[config.mk]
export PLATFORM = asap7
export DESIGN_NAME = or_quad_bist_seq
export DESIGN_NICKNAME = d
export VERILOG_FILES = /design/src/rtl/or_quad_bist_seq.sv
export SDC_FILE = /design/constraint.sdc
export NUM_CORES = 1
export LEC_CHECK = 0
export ABC_AREA = 1
export BUFFER_PORTS_ARGS = -buffer_cell BUFx2_ASAP7_75t_R
export CAP_MARGIN = 40
export CORE_MARGIN = 2
export CORE_UTILIZATION = 50
export CORNER = BC
export DETAILED_ROUTE_END_ITERATION = 10
export MAX_ROUTING_LAYER = M5
export PLACE_DENSITY = 0.7
export SLEW_MARGIN = 10
export SYNTH_ARGS = -nofsm -noshare
export SYNTH_HDL_FRONTEND = slang
export SYNTH_SLANG_ARGS = --single-unit
[constraint.sdc]
# times in ps, capacitances in fF
create_clock -name CLK -period 380 [get_ports CLK]
set_clock_uncertainty 15 [all_clocks]
set_input_delay 19 -clock CLK [delete_from_list [all_inputs] [get_ports CLK]]
set_output_delay 19 -clock CLK [all_outputs]
set_load 0.5 [all_outputs]
[src/rtl/or_quad_bist_seq.sv]
// Self-test sequencer for a quad 2-input OR package: sweeps the truth table and flags failing lanes.
// Optional macro OR_BIST_ERRCNT_EN adds the ERR_COUNT output (saturating count of mismatching lane-checks).
module or_quad_bist_seq #(
  parameter int SETTLE_CYCLES = 2,
  parameter int ROUNDS        = 1
) (
  input  logic       CLK,
  input  logic       RST,
  input  logic       START,
  output logic [3:0] A,
  output logic [3:0] B,
  input  logic [3:0] Y,
  output logic       BUSY,
  output logic       DONE,
  output logic       PASS,
  output logic [3:0] FAIL_MASK,
  output logic       FIRST_FAIL_VALID,
  output logic [1:0] FIRST_FAIL_VEC
`ifdef OR_BIST_ERRCNT_EN
  ,
  output logic [7:0] ERR_COUNT
`endif
);

  localparam int SETTLE_N = (SETTLE_CYCLES < 1) ? 1 : SETTLE_CYCLES;
  localparam int ROUNDS_N = (ROUNDS < 1) ? 1 : ROUNDS;
  localparam logic [15:0] SETTLE_LAST = 16'(SETTLE_N - 1);
  localparam logic [15:0] ROUNDS_LAST = 16'(ROUNDS_N - 1);

  typedef enum logic [1:0] {IDLE, SETTLE, CHECK, FIN} state_t;

  state_t      state, state_nx;
  logic [1:0]  vec, vec_nx;
  logic [15:0] round_cnt, round_nx;
  logic [15:0] settle_cnt, settle_nx;
  logic [3:0]  a_nx, b_nx, mask_nx, mismatch;
  logic        busy_nx, done_nx, pass_nx, ffv_nx;
  logic [1:0]  ffvec_nx;
  logic [7:0]  err_q, err_nx;
  logic [8:0]  err_sum;

  // Lane i gets pattern (v+i) mod 4; pattern k drives A=~k[0], B=~k[1].
  function automatic logic [7:0] vec_ab(input logic [1:0] v);
    logic [3:0] a, b;
    logic [1:0] k;
    for (int i = 0; i < 4; i++) begin
      k    = v + 2'(i);
      a[i] = ~k[0];
      b[i] = ~k[1];
    end
    return {a, b};
  endfunction

  function automatic logic [8:0] popcount4(input logic [3:0] m);
    logic [8:0] c;
    c = 9'd0;
    for (int i = 0; i < 4; i++) c = c + {8'd0, m[i]};
    return c;
  endfunction

  // Case inequality so an X or Z on Y counts as a failed lane.
  always_comb begin
    mismatch = 4'b0000;
    for (int i = 0; i < 4; i++) mismatch[i] = (Y[i] !== (A[i] | B[i]));
  end

  always_ff @(posedge CLK or posedge RST) begin
    if (RST) begin
      state            <= IDLE;
      vec              <= 2'd0;
      round_cnt        <= 16'd0;
      settle_cnt       <= 16'd0;
      A                <= 4'b0000;
      B                <= 4'b0000;
      BUSY             <= 1'b0;
      DONE             <= 1'b0;
      PASS             <= 1'b0;
      FAIL_MASK        <= 4'b0000;
      FIRST_FAIL_VALID <= 1'b0;
      FIRST_FAIL_VEC   <= 2'd0;
      err_q            <= 8'd0;
    end else begin
      state            <= state_nx;
      vec              <= vec_nx;
      round_cnt        <= round_nx;
      settle_cnt       <= settle_nx;
      A                <= a_nx;
      B                <= b_nx;
      BUSY             <= busy_nx;
      DONE             <= done_nx;
      PASS             <= pass_nx;
      FAIL_MASK        <= mask_nx;
      FIRST_FAIL_VALID <= ffv_nx;
      FIRST_FAIL_VEC   <= ffvec_nx;
      err_q            <= err_nx;
    end
  end

  always_comb begin
    state_nx  = state;
    vec_nx    = vec;
    round_nx  = round_cnt;
    settle_nx = settle_cnt;
    a_nx      = A;
    b_nx      = B;
    busy_nx   = BUSY;
    done_nx   = DONE;
    pass_nx   = PASS;
    mask_nx   = FAIL_MASK;
    ffv_nx    = FIRST_FAIL_VALID;
    ffvec_nx  = FIRST_FAIL_VEC;
    err_nx    = err_q;
    err_sum   = {1'b0, err_q} + popcount4(mismatch);
    case (state)
      IDLE, FIN: begin
        if (START) begin
          state_nx     = SETTLE;
          vec_nx       = 2'd0;
          round_nx     = 16'd0;
          settle_nx    = 16'd0;
          {a_nx, b_nx} = vec_ab(2'd0);
          busy_nx      = 1'b1;
          done_nx      = 1'b0;
          pass_nx      = 1'b0;
          mask_nx      = 4'b0000;
          ffv_nx       = 1'b0;
          ffvec_nx     = 2'd0;
          err_nx       = 8'd0;
        end
      end
      SETTLE: begin
        if (settle_cnt == SETTLE_LAST) begin
          state_nx  = CHECK;
          settle_nx = 16'd0;
        end else begin
          settle_nx = settle_cnt + 16'd1;
        end
      end
      CHECK: begin
        mask_nx = FAIL_MASK | mismatch;
        err_nx  = err_sum[8] ? 8'hFF : err_sum[7:0];
        if ((mismatch != 4'b0000) && !FIRST_FAIL_VALID) begin
          ffv_nx   = 1'b1;
          ffvec_nx = vec;
        end
        if (vec != 2'd3) begin
          vec_nx       = vec + 2'd1;
          {a_nx, b_nx} = vec_ab(vec + 2'd1);
          state_nx     = SETTLE;
        end else if (round_cnt != ROUNDS_LAST) begin
          round_nx     = round_cnt + 16'd1;
          vec_nx       = 2'd0;
          {a_nx, b_nx} = vec_ab(2'd0);
          state_nx     = SETTLE;
        end else begin
          state_nx = FIN;
          busy_nx  = 1'b0;
          done_nx  = 1'b1;
          pass_nx  = (mask_nx == 4'b0000);
          a_nx     = 4'b0000;
          b_nx     = 4'b0000;
        end
      end
      default: state_nx = IDLE;
    endcase
  end

`ifdef OR_BIST_ERRCNT_EN
  assign ERR_COUNT = err_q;
`endif

endmodule
Word level (Yosys, flattened, before mapping)
Cells that the tools add are included.
- flip-flop bits (word level): 54
- logic and storage cells: 103
- input bits: 7
- muxes and demuxes: 40
- equal/unequal tests: 16
- bitwise gates (word level): 13
- add/subtract/negate cells: 6
- reductions and logical operators: 16
- operators by type and width (kind ; count):
    16-bit 2-to-1 mux ; 4
    16-bit case mux with 2 select lines ; 2
    16-bit by 1-bit adder with 16-bit output, second input constant ; 2
    4-bit case mux with 2 select lines ; 3
    4-bit 2-to-1 mux ; 5
    2-bit 2-to-1 mux ; 9
    16-bit by 1-bit == test with 1-bit output, second input constant ; 1
    16-bit nonzero test ; 1
    2-bit != test, second input constant ; 7
    1-bit 2-to-1 mux ; 9
    1-bit inverter ; 8
    1-bit case mux with 2 select lines ; 4
    2-bit case mux with 2 select lines ; 2
    4-bit AND reduction ; 2
    2-bit case mux with 3 select lines ; 1
    2-bit AND reduction ; 3
    3-bit AND reduction ; 2
    2-bit by 1-bit adder with 2-bit output, second input constant ; 2
    2-bit adder, second input constant ; 2
    2-bit == test, second input constant ; 2
    4-bit zero test ; 1
    1-bit case inequality test ; 4
    1-bit OR ; 4
    4-bit OR ; 1
    9 further kinds ; 10

Longest topological paths before layout
Gate-level depths: netlist (run 1).
- depth after elaboration: 7
- mapped depth: 9
- depth with buffers taken out: 8

Worst setup path after synthesis (run 1)
OpenSTA, ideal clock, no wires.
- path kind: reg2reg
- start: reg state[1]
- end: reg settle_cnt[8]
- path buffers: 1
- data required time: 350.4 ps
- clock period less this slack: 216.7 ps
- library setup time: 14.6 ps
- arrival time: 187.1 ps
- cell stages (with the launch flop): 8
- slack: 163.3 ps
- cell sequence: DFFASRHQNx1 > INVx2 > NOR2x1 > OA21x2 > BUFx2 > NAND2x1 > OA21x2 > AND2x2
- cells in the longest elaborated chain, start to end: 4
- ends and longest elaborated chain (item ; line ; RTL):
    start: declaration ; 32 ; state_t state, state_nx;
    start signal: assignment ; 83 ; state <= state_nx;
    2-bit == test / 2-bit zero test (equally long branches) ; 114 ; case (state)
    2-bit OR reduction ; 114 ;
    2-bit != test (no source line) / 2-bit nonzero test (equally long branches) ; n/a ;
    2-bit AND reduction (no source line) ; n/a ;
    end signal: assignment ; 86 ; settle_cnt <= settle_nx;
    end: declaration ; 35 ; logic [15:0] settle_cnt, settle_nx;
Several ways; a longest one is shown, not always the timed one.
A chain may end at the register's enable or synchronous reset.

Worst setup path after layout (run 1)
- start: reg state[1]
- end: reg B[0]
- cells in the longest elaborated chain, start to end: 4
- ends and longest elaborated chain (item ; line ; RTL):
    2-bit == test / 2-bit zero test (equally long branches) ; 114 ;
    2-bit OR reduction ; 114 ;
    2-bit != test (no source line) / 2-bit nonzero test (equally long branches) ; n/a ;
    2-bit AND reduction (no source line) ; n/a ;
    end signal: assignment ; 88 ; B <= b_nx;
    end: declaration ; 11 ; output logic [3:0] B,
Several ways; a longest one is shown, not always the timed one.

==> metrics.md, run 1 <==
| Metric | Value |
|---|---|
| Largest net degree at the start of global routing | `53` |
| CTS tree | `built` |
| Root Buffer | `BUFx2` |
| Critical path origin | `state[1]` |
| WL M4 | `63 um` |
| Pins Over Slew Limit | `0` |
| Avg Synthesized Cell Area | `~0.13 sq um` |
| H-tree depth | `2` |
| Pwr dens | `4560 nW/um^2` |
| Setup bufs post-CTS | `0` |
| Vias in the first global route | `~3200` |
| Via count | `between 3000 and 4000` |
| Post_cts resized | `0` |
| CP cell instances | `INVx2, NAND2x1, AND3x2, INVx3, NAND2x2, INVx2, NAND2x1` |
| Port Buf Inserts | `24` |
| M2 wire length | `~380 um` |
| Post-synthesis register bit count | `between 50 and 60` |
| P_leak | `around 34 nW` |
| First-pass GRT wire length | `between 1500 and 2000 um` |
| Number of CTS-inserted buffers | `5` |
| Worst slew margin | `between 60% and 70%` |
| GP Congestion | `0.619` |
| CP peak stage delay | `about 67 ps` |
| Period utilization | `84.3%` |
| HP Class | `in -> reg` |
| Final setup viols | `0` |
| ANT nets after route | `0` |
| Status | `finished clean` |
| Drt pass-1 iters | `2` |
| Synth area leader | `DFFASRHQNx1` |
| Startpoint types | `flip-flop` |
| Sink Count | `between 50 and 60` |
| M3 wire length | `between 400 and 500 um` |
| Measured slew at the worst slew-check pin | `~130 ps` |
| DRT Wirelength | `around 900 um` |
| Fraction of layout cells with a size suffix above 1 | `roughly 20%` |
| GR Overflow Total | `0` |
| Final min period | `320 ps` |
| Die H | `between 10 and 15 um` |
| Yosys top cell area share | `between 30% and 40%` |
| Worst Setup End Kind | `flip-flop` |
| DP HPWL | `a little under 700 um` |
| CP max stage cell | `DFFASRHQNx1` |
| Die Wd | `14.2 um` |
| CP Class | `reg -> reg` |
| Final Worst Setup Slack | `59.7 ps` |
| Unrepaired setup endpoints after global routing | `no` |
| Critical path data arrival time | `336 ps` |
| Kind of cell adding the most delay to the critical path | `simple AND/OR/NAND/NOR gates` |
| Worst Path Max Fanout | `20` |
| Core box area | `between 100 and 150 sq um` |
| Area of the mapped netlist | `52.5 sq um` |
| Total Nets Final | `about 490` |
| Synth-to-Final Area Change | `11.9%` |
| Critical path required time | `just under 400 ps` |
| Die ar. | `203 sq um` |
| Bufs on Longest Clock Path | `2` |
| Min-Delay Startpoint | `START` |
| Vias per cell | `~6.1` |
| Drc violations | `0` |
| CP Buf/Inv Count | `3` |
| Post-Syn Instances | `between 400 and 500` |
| Wire per inst | `~1.6 um` |
| Post-synthesis sequential area ratio | `37.6%` |
| I/O pins | `25` |
| Iteration-0 DRC Markers | `92` |
| VDD IR max | `0.00233 V` |
| # rows | `37` |
| Post-synth cell types | `32` |
| Reg-to-Reg Start | `state[1]` |
| Post-layout util | `between 50% and 60%` |
| Main area contributors after synthesis | `DFFASRHQNx1 (38%), NAND2x1 (14%), NOR2x1 (8.7%)` |
| Latest clock arrival within the worst-skew pair | `about 47 ps` |
| # diodes | `0` |
| Ys Warns | `1` |
| Fmax | `roughly 3100 MHz` |
| Worst-path clk slew | `42 ps` |
| Hold-fix buffers, CTS | `3` |
| Dpl ws | `70.5 ps` |
| Final Hold Viols | `0` |
| Setup TNS after final layout | `0 ps` |
| GRT Total Usage | `7.40%` |
| Initial Util | `51.7%` |
| Maxcap violations | `0` |
## synth_stat cells
| master | instances |
|---|---|
| AND2x2 | 15 |
| AND2x4 | 1 |
| AND3x1 | 7 |
| AND3x2 | 1 |
| AND4x1 | 1 |
| AO21x1 | 15 |
| AO32x1 | 5 |
| AOI21x1 | 10 |
| BUFx2 | 7 |
| BUFx3 | 2 |
| BUFx4f | 1 |
| BUFx6f | 4 |
| DFFASRHQNx1 | 52 |
| INVx1 | 60 |
| INVx2 | 2 |
| INVx3 | 1 |
| INVx4 | 1 |
| NAND2x1 | 84 |
| NAND2x2 | 3 |
| NAND3x1 | 12 |
| NOR2x1 | 52 |
| NOR2x2 | 2 |
| NOR3x1 | 3 |
| OA211x2 | 4 |
| OA21x2 | 10 |
| OAI21x1 | 28 |
| OAI22x1 | 2 |
| OR3x1 | 1 |
| OR4x1 | 2 |
| TIEHIx1 | 1 |
| XNOR2x2 | 6 |
| XOR2x2 | 11 |
## placed cells by master (no fill, tap or decap), drive strengths merged
cell	count
OR4	2
AOI21	10
OA211	4
DFFASRHQN	52
AND3	8
OR3	1
NOR2	54
AND2	16
XOR2	11
INV	67
AO32	5
NAND2	87
XNOR2	6
NAND3	12
TIEHI	52
BUF	37
OAI21	28
OAI22	2
AND4	1
NOR3	3
AO21	15
OA21	10
## per-stage QoR
step	power, W	instance area [sq um]	std cells	hold slack [ps]
after floorplan	0.000168	54.7	457	21.9
after global placement	0.000171	57.3	542	23.0
after detailed placement	0.000171	57.3	542	23.3
after CTS	0.000267	58.2	553	1.76
after global routing	0.000276	58.7	557	0.420
final	0.000268	58.7	557	1.99
## worst paths after layout
| kind | end | slack, ps | cells after the start |
|---|---|---|---|
| max | B[0] | 60 | 7 |
| max reg2reg | B[0] | 60 | 7 |
| max in group asynchronous | round_cnt[8] | 282 | 8 |
| min | state[0] | 2 | 6 |
| min reg2reg | FIRST_FAIL_VEC[0] | 24 | 1 |
| min in group asynchronous | settle_cnt[0] | 12 | 7 |
## worst reg2reg max path, stage delays in order (launching register included)
cell and delay (ps):
DFFASRHQNx1 67, INVx2 18, NAND2x1 43, AND3x2 42, INVx3 21, NAND2x2 50
INVx2 32, NAND2x1 20
## cell families (layout without fill, tap and decap cells)
logic type	after synthesis	after routing	synth area share [%]
xor+xnor	17	17	5.20
other cells	1	52	0.0834
buf+inv	78	104	8.17
simple gates	184	184	33.5
compound gates	74	74	15.4
flops	52	52	37.6
## sequential cells by signal, indices dropped and copies added (netlist names)
signal / cells
vec: 2
A: 2
state: 2
DONE: 1
BUSY: 1
FIRST_FAIL_VEC: 2
FIRST_FAIL_VALID: 1
round_cnt: 16
settle_cnt: 16
FAIL_MASK: 4
PASS: 1
B: 4
## power breakdown
part	internal (W)	switching (W)	total, W	leakage [nW]
registers	0.000150	0.0000000306	0.000150	6.15
clock network	0.0000243	0.0000745	0.0000988	0.413
logic	0.00000633	0.0000131	0.0000194	27.6
## cell type report
cell class	instances	area (sq um)
multi-input combinational	275	28.4
tie	52	2.27
inverter	64	2.90
timing repair buffer	32	2.60
fill	561	42.7
clock inverter	3	0.262
clock buffer	5	0.365
tap	74	2.16
sequential	52	19.7
## layer usage
metal | vias to the layer above | part of all wire (%) | track usage (%)
M2 | 1880 | 42 | 13.5
M1 | 1358 | - | -
M5 | 0 | 1.7 | 1.09
M4 | 16 | 6.9 | 1.38
M7 | - | 0 | -
M6 | 0 | 0 | -
M3 | 142 | 49 | 11.5
Power figures use the tool's default switching activity.
==> inputs of run 2 (changes only) <==
Settings changed: ABC_AREA 1 to 0, PLACE_DENSITY 0.7 to 0.73.
Clock period 380 ps to 260 ps, I/O delays scaled along.
==> metrics.md, run 2 <==
| Metric | Value |
|---|---|
| Status | `finished clean` |
| GR Overflow Total | `0 (unchanged)` |
| Worst slew margin | `59.5% (-0.92 points)` |
| Total Nets Final | `405 (-17%)` |
| Startpoint types | `flip-flop` |
| Ys flop type | `DFFASRHQNx1` |
| Final Hold Viols | `0 (unchanged)` |
| CP Class | `reg -> reg` |
| Area of the mapped netlist | `42.9 sq um (-18%)` |
| P_leak | `28.4 nW (-17%)` |
| Pwr dens | `7190 nW/um^2 (+57%)` |
| # diodes | `0 (unchanged)` |
| Maxcap violations | `0 (unchanged)` |
| Yosys top cell area share | `45.9% (+8.4 points)` |
| Critical path data arrival time | `255 ps (-81 ps)` |
| DP HPWL | `648 um (-6.7%)` |
| Main area contributors after synthesis | `DFFASRHQNx1 (46%), OAI21x1 (6.5%), OR3x1 (4.1%)` |
| GP Congestion | `0.598 (-3.4%)` |
| I/O pins | `25 (unchanged)` |
| Synth area leader | `DFFASRHQNx1` |
| Die H | `13.3 um (-6.9%)` |
| Number of CTS-inserted buffers | `5 (unchanged)` |
| Worst-path clk slew | `34 ps (-8 ps)` |
| ANT nets after route | `0 (unchanged)` |
| Fmax | `4140 MHz (+33%)` |
| Vias in the first global route | `2882 (-9.1%)` |
| Post-synthesis sequential area ratio | `45.9% (+8.4 points)` |
| Die Wd | `13.3 um (-6.9%)` |
| Latest clock arrival within the worst-skew pair | `43 ps (-5 ps)` |
| Post-synth cell types | `32 (unchanged)` |
| HP Class | `in -> async` |
| Bufs on Longest Clock Path | `2 (unchanged)` |
| Die ar. | `176 sq um (-13%)` |
| DRT Wirelength | `862 um (-5.0%)` |
| Core box area | `81.8 sq um (-19%)` |
| Leading cell types by count after synthesis | `DFFASRHQNx1 (52), INVx1 (39), OAI21x1 (24), OR3x1 (20)` |
| Fraction of layout cells with a size suffix above 1 | `28.3% (+8.2 points)` |
| H-tree depth | `2 (unchanged)` |
| Synth-to-Final Area Change | `18.4%` |
| Top-count cell post-synth | `DFFASRHQNx1` |
| Wire per inst | `1.85 um (+14%)` |
| Async SR Flop Fraction | `100% (unchanged)` |
| # rows | `33 (-11%)` |
| Ys Warns | `1 (unchanged)` |
| Iteration-0 DRC Markers | `95 (+3.3%)` |
| Port Buf Inserts | `24 (unchanged)` |
| Post_cts resized | `0 (unchanged)` |
| Vias per cell | `6.80 (+11%)` |
| Largest net degree at the start of global routing | `22 (-58%)` |
| Post-layout util | `62.1% (+4.2 points)` |
| Post-Syn Instances | `301 (-26%)` |
| CTS tree | `built` |
| Drt pass-1 iters | `4 (+2)` |
| VDD IR max | `0.00233 V (-0.29%)` |
| Via count | `3161 (-6.9%)` |
| First-pass GRT wire length | `1400 um (-6.6%)` |
| GRT Total Usage | `7.82% (+0.42 points)` |
| Final setup viols | `0 (unchanged)` |
| Post-synthesis register bit count | `52 (unchanged)` |
| Leading registers by flop count | `round_cnt x16, settle_cnt x16` |
| Drc violations | `0 (unchanged)` |
| Initial Util | `52.5% (+0.72 points)` |
| Pins Over Slew Limit | `0 (unchanged)` |
| Dpl ws | `27.0 ps (-43.5 ps)` |
| Avg Synthesized Cell Area | `0.143 sq um (+10%)` |
| Root Buffer | `BUFx2` |
| M3 wire length | `436 um (-1.6%)` |
| Sink Count | `52 (unchanged)` |
| Measured slew at the worst slew-check pin | `130 ps (+2.93 ps)` |
| WL M4 | `92 um (+46%)` |
| Final min period | `241 ps (-78.9 ps)` |
| Setup TNS after final layout | `0 ps (unchanged)` |
| M2 wire length | `314 um (-18%)` |
| Fillers | `430 (-23%)` |
| Worst Setup End Kind | `flip-flop` |
| Final Worst Setup Slack | `18.6 ps (-41.1 ps)` |
| Commonest cells after routing, fill and taps aside | `DFFASRHQNx1 (52), TIEHIx1 (52), INVx1 (39), BUFx2 (39)` |
| Worst Path Max Fanout | `8 (-60%)` |
| Critical path required time | `273 ps (-122 ps)` |
| Period utilization | `92.9% (+8.6 points)` |
| Unrepaired setup endpoints after global routing | `no` |
## run 2: cell count changes in the layout (fill, tap and decap cells not counted), moves of 6 or more
cell     before  now
AND4x1        1    7
BUFx3         1   24
INVx1        60   39
NAND2x1      84   14
NAND3x1      12    2
NOR2x1       52    9
OR3x1         1   20
OR4x1         2   13
XOR2x2       11    2
## run 2: kinds of logic (layout without fill, tap and decap cells)
logic type | after synthesis | count (layout) | synth area share (%)
XOR/XNOR | 10 | 10 | 3.74
buffers and inverters | 56 | 103 | 7.03
adder cells (fa/ha/maj) | 1 | 1 | 0.306
AND/OR/NAND/NOR | 106 | 106 | 23.3
AO/OA/AOI/OAI | 75 | 75 | 19.6
other | 1 | 52 | 0.102
flip-flops | 52 | 52 | 45.9
## run 2: report_power, final
group / internal (W) / total (W) / switching (W)
Combinational: 0.00000942 / 0.0000280 / 0.0000185
Clock: 0.0000396 / 0.000135 / 0.0000957
Sequential: 0.000201 / 0.000202 / 0.000000795
## run 2: worst paths after layout
path,from,endpoint,slack (ps),cells past startpoint
min in group CLK,START,round_cnt[11],5,5
worst max-delay path,round_cnt[7],round_cnt[6],19,6
max in group asynchronous,RST,round_cnt[4],151,5
worst min-delay path,RST,settle_cnt[6],4,4
worst min register to register,B[3],B[3],26,1
worst max register to register,round_cnt[7],round_cnt[6],19,6
## run 2: final cells by class
class                           instances  area [sq um]  share of cell area [%]
Sequential cell                        52          19.7                    38.8
Tap cell                               66          1.92                    3.79
Clock inverter                          1         0.102                   0.201
Clock buffer                            7         0.510                    1.00
Tie cell                               52          2.27                    4.48
Multi-Input combinational cell        192          20.1                    39.6
Timing Repair Buffer                   56          4.43                    8.73
Inverter                               39          1.71                    3.36
## run 2: worst max-delay path: stages (launching register included)
cell         delay [ps]
DFFASRHQNx1          53
AND4x1               24
AND5x1               37
AO21x1               31
BUFx3                25
OR4x1                18
AND4x1               22
## run 2: metal layers
| metal | track usage, % | vias to the layer above | part of all wire [%] |
|---|---|---|---|
| M7 | - | - | 0 |
| M3 | 12.3 | 177 | 51 |
| M4 | 2.43 | 25 | 11 |
| M2 | 13.1 | 1772 | 36 |
| M5 | 1.32 | 0 | 2.1 |
| M6 | - | 0 | 0 |
| M1 | - | 1187 | - |
## run 2: repair_timing
| action | CTS | global route |
|---|---|---|
| setup buffers | 0 | 0 |
| hold buffers | 8 | 0 |
| hold endpoints to repair | 33 | 0 |
## run 2: through the flow
stage	instance area [sq um]	hold WS (ps)	std cells	total power, W
floorplan	45.1	6.86	352	0.000227
global placement	49.6	26.2	449	0.000233
detailed placement	49.6	26.4	449	0.000233
CTS	50.8	3.10	465	0.000368
global route	50.8	2.85	465	0.000379
finish	50.8	3.96	465	0.000365
==> inputs of run 3 (changes only) <==
Settings changed: CORE_ASPECT_RATIO from default to 0.75.
==> metrics.md, run 3 (synthesis gave the netlist of run 2 again) <==
| Metric | Value |
|---|---|
| Die H | `12.0 um (-9.4%)` |
| Final min period | `241 ps (-0.756 ps)` |
| GR Overflow Total | `0 (unchanged)` |
| I/O pins | `25 (unchanged)` |
| DRT Wirelength | `812 um (-5.8%)` |
| Worst Path Max Fanout | `7 (-1)` |
| Fmax | `4160 MHz (+0.31%)` |
| WL M4 | `94 um (+2.2%)` |
| Clock Power Share | `44.5% (+7.4 points)` |
| Reg-to-Reg Start | `round_cnt[3]` |
| Sink Count | `52 (unchanged)` |
| Comb power frac | `6.7% (-1.0 points)` |
| GP Congestion | `0.641 (+7.3%)` |
| CP Class | `reg -> reg` |
| HP Class | `in -> reg` |
| Worst slew margin | `74.2% (+15 points)` |
| Die ar. | `177 sq um (+0.44%)` |
| Via count | `3045 (-3.7%)` |
| Number of CTS-inserted buffers | `5 (unchanged)` |
| Worst-path clk slew | `23 ps (-10 ps)` |
| Net switching power | `0.000123 W (+7.1%)` |
| Leading registers by flop count | `round_cnt x16, settle_cnt x16` |
| Post-DP Area | `49.3 sq um (-0.65%)` |
| Root Buffer | `BUFx4` |
| Final Hold Viols | `0 (unchanged)` |
| Setup TNS after final layout | `0 ps (unchanged)` |
| Bufs on Longest Clock Path | `2 (unchanged)` |
| CTS tree | `built` |
| # rows | `29 (-12%)` |
| Unrepaired setup endpoints after global routing | `no` |
| Worst Setup End Kind | `flip-flop` |
| Wire per inst | `1.78 um (-3.7%)` |
| Fraction of layout cells with a size suffix above 1 | `28.0% (-0.36 points)` |
| Commonest cells after routing, fill and taps aside | `DFFASRHQNx1 (52), TIEHIx1 (52), INVx1 (39)` |
| CP max stage cell | `DFFASRHQNx1` |
| Int Pwr | `0.000289 W (+16%)` |
| Total Nets Final | `403 (-0.49%)` |
| H-tree depth | `2 (unchanged)` |
| Pwr dens | `8110 nW/um^2 (+13%)` |
| Iteration-0 DRC Markers | `133 (+40%)` |
| Register Area | `19.7 sq um (unchanged)` |
| CP peak stage delay | `57 ps (+4 ps)` |
| Post-route design area | `50.9 sq um (+0.17%)` |
| Largest net degree at the start of global routing | `53 (+140%)` |
| Maxcap violations | `0 (unchanged)` |
| Core box area | `83.3 sq um (+1.8%)` |
| Switch share | `29.9% (-1.7 points)` |
| P_leak | `28.8 nW (+1.7%)` |
| Vias in the first global route | `2672 (-7.3%)` |
| DP HPWL | `608 um (-6.2%)` |
| Multi-input gate area | `20.1 sq um (unchanged)` |
| M2 wire length | `376 um (+20%)` |
| Period utilization | `92.6% (-0.29 points)` |
| # diodes | `0 (unchanged)` |
| First-pass GRT wire length | `1330 um (-5.2%)` |
| Post_cts resized | `0 (unchanged)` |
| Measured slew at the worst slew-check pin | `82.4 ps (-47.2 ps)` |
| VDD IR max | `0.00326 V (+40%)` |
| Status | `finished clean` |
| GRT Total Usage | `7.23% (-0.59 points)` |
| M3 wire length | `333 um (-24%)` |
| Final setup viols | `0 (unchanged)` |
| Critical path origin | `round_cnt[3]` |
| Pins Over Slew Limit | `0 (unchanged)` |
| Initial Util | `51.5% (-0.95 points)` |
| Synth-to-Final Area Change | `18.6%` |
| Die Wd | `14.7 um (+11%)` |
| Latest clock arrival within the worst-skew pair | `45 ps (+3 ps)` |
| Drt pass-1 iters | `4 (unchanged)` |
| Vias per cell | `6.69 (-1.6%)` |
| Min-Delay Startpoint | `START` |
| Drc violations | `0 (unchanged)` |
| ANT nets after route | `0 (unchanged)` |
| Startpoint types | `flip-flop` |
| Port Buf Inserts | `24 (unchanged)` |
| CP cell instances | `OR5x1, OR4x2, OR3x1, OR4x1, OAI21x1` |
| Sequential share of power | `48.8% (-6.5 points)` |
| Fillers | `463 (+7.7%)` |
| Critical path required time | `275 ps (+2 ps)` |
| Critical path data arrival time | `256 ps (about the same)` |
==> run 3: layer usage <==
| metal | vias up | share of wire, % | GRT usage, % |
|---|---|---|---|
| M4 | 7 | 12 | 1.62 |
| M5 | 0 | 0.99 | 1.08 |
| M7 | - | 0 | - |
| M1 | 1183 | - | - |
| M3 | 187 | 41 | 8.85 |
| M2 | 1668 | 46 | 15.9 |
| M6 | 0 | 0 | - |
==> run 3: final timing paths <==
kind / end / slack, ps / cells after the start
setup / recovery: round_cnt[11] / 19 / 5
hold / removal: round_cnt[11] / 3 / 5
setup reg to reg: round_cnt[11] / 19 / 5
hold reg to reg: FIRST_FAIL_VALID / 27 / 1
max in group asynchronous: vec[0] / 196 / 6
min in group asynchronous: settle_cnt[5] / 5 / 6
==> run 3: area by class of cell <==
class	instances	area share, %
clock inverters	2	0.401
inverters	39	3.35
clock buffers	6	1.46
well taps	58	3.32
flip-flops and latches	52	38.7
repair buffers	54	8.68
tie cells	52	4.47
multi-input cells	192	39.6
==> run 3: what timing repair did <==
item                                    in CTS  in global routing
endpoints found under the setup margin       0                  0
hold buffers                                 9                  0
endpoints found under the hold margin       64                  0
setup buffers                                0                  0
==> run 3: stage by stage <==
stage / hold WS [ps] / utilization, % / total power, W / std cells / setup slack [ps]
floorplan: 6.86 / - / 0.000227 / 352 / 20.6
global placement: 23.4 / 59.2 / 0.000233 / 438 / 28.3
detailed placement: 22.7 / 59.2 / 0.000233 / 438 / 25.9
CTS: 1.98 / 61.1 / 0.000415 / 455 / 21.3
global route: 3.51 / 61.1 / 0.000426 / 455 / 14.7
finish: 2.84 / 61.1 / 0.000413 / 455 / 19.3
==> run 3: power groups by stage <==
stage	registers (W)	clock network, W	logic, W
2_1_floorplan	0.000209	0	0.0000179
3_3_place_gp	0.000208	0	0.0000245
3_5_place_dp	0.000208	0	0.0000247
4_1_cts	0.000202	0.000186	0.0000278
5_1_grt	0.000202	0.000195	0.0000297
6_report	0.000202	0.000184	0.0000276
==> run 3: critical path: cells and delay by family, from the launching register on <==
kind,cells,cell delay (ps)
AO/OA/AOI/OAI,1,7
AND/OR/NAND/NOR,4,146
flip-flops,1,57
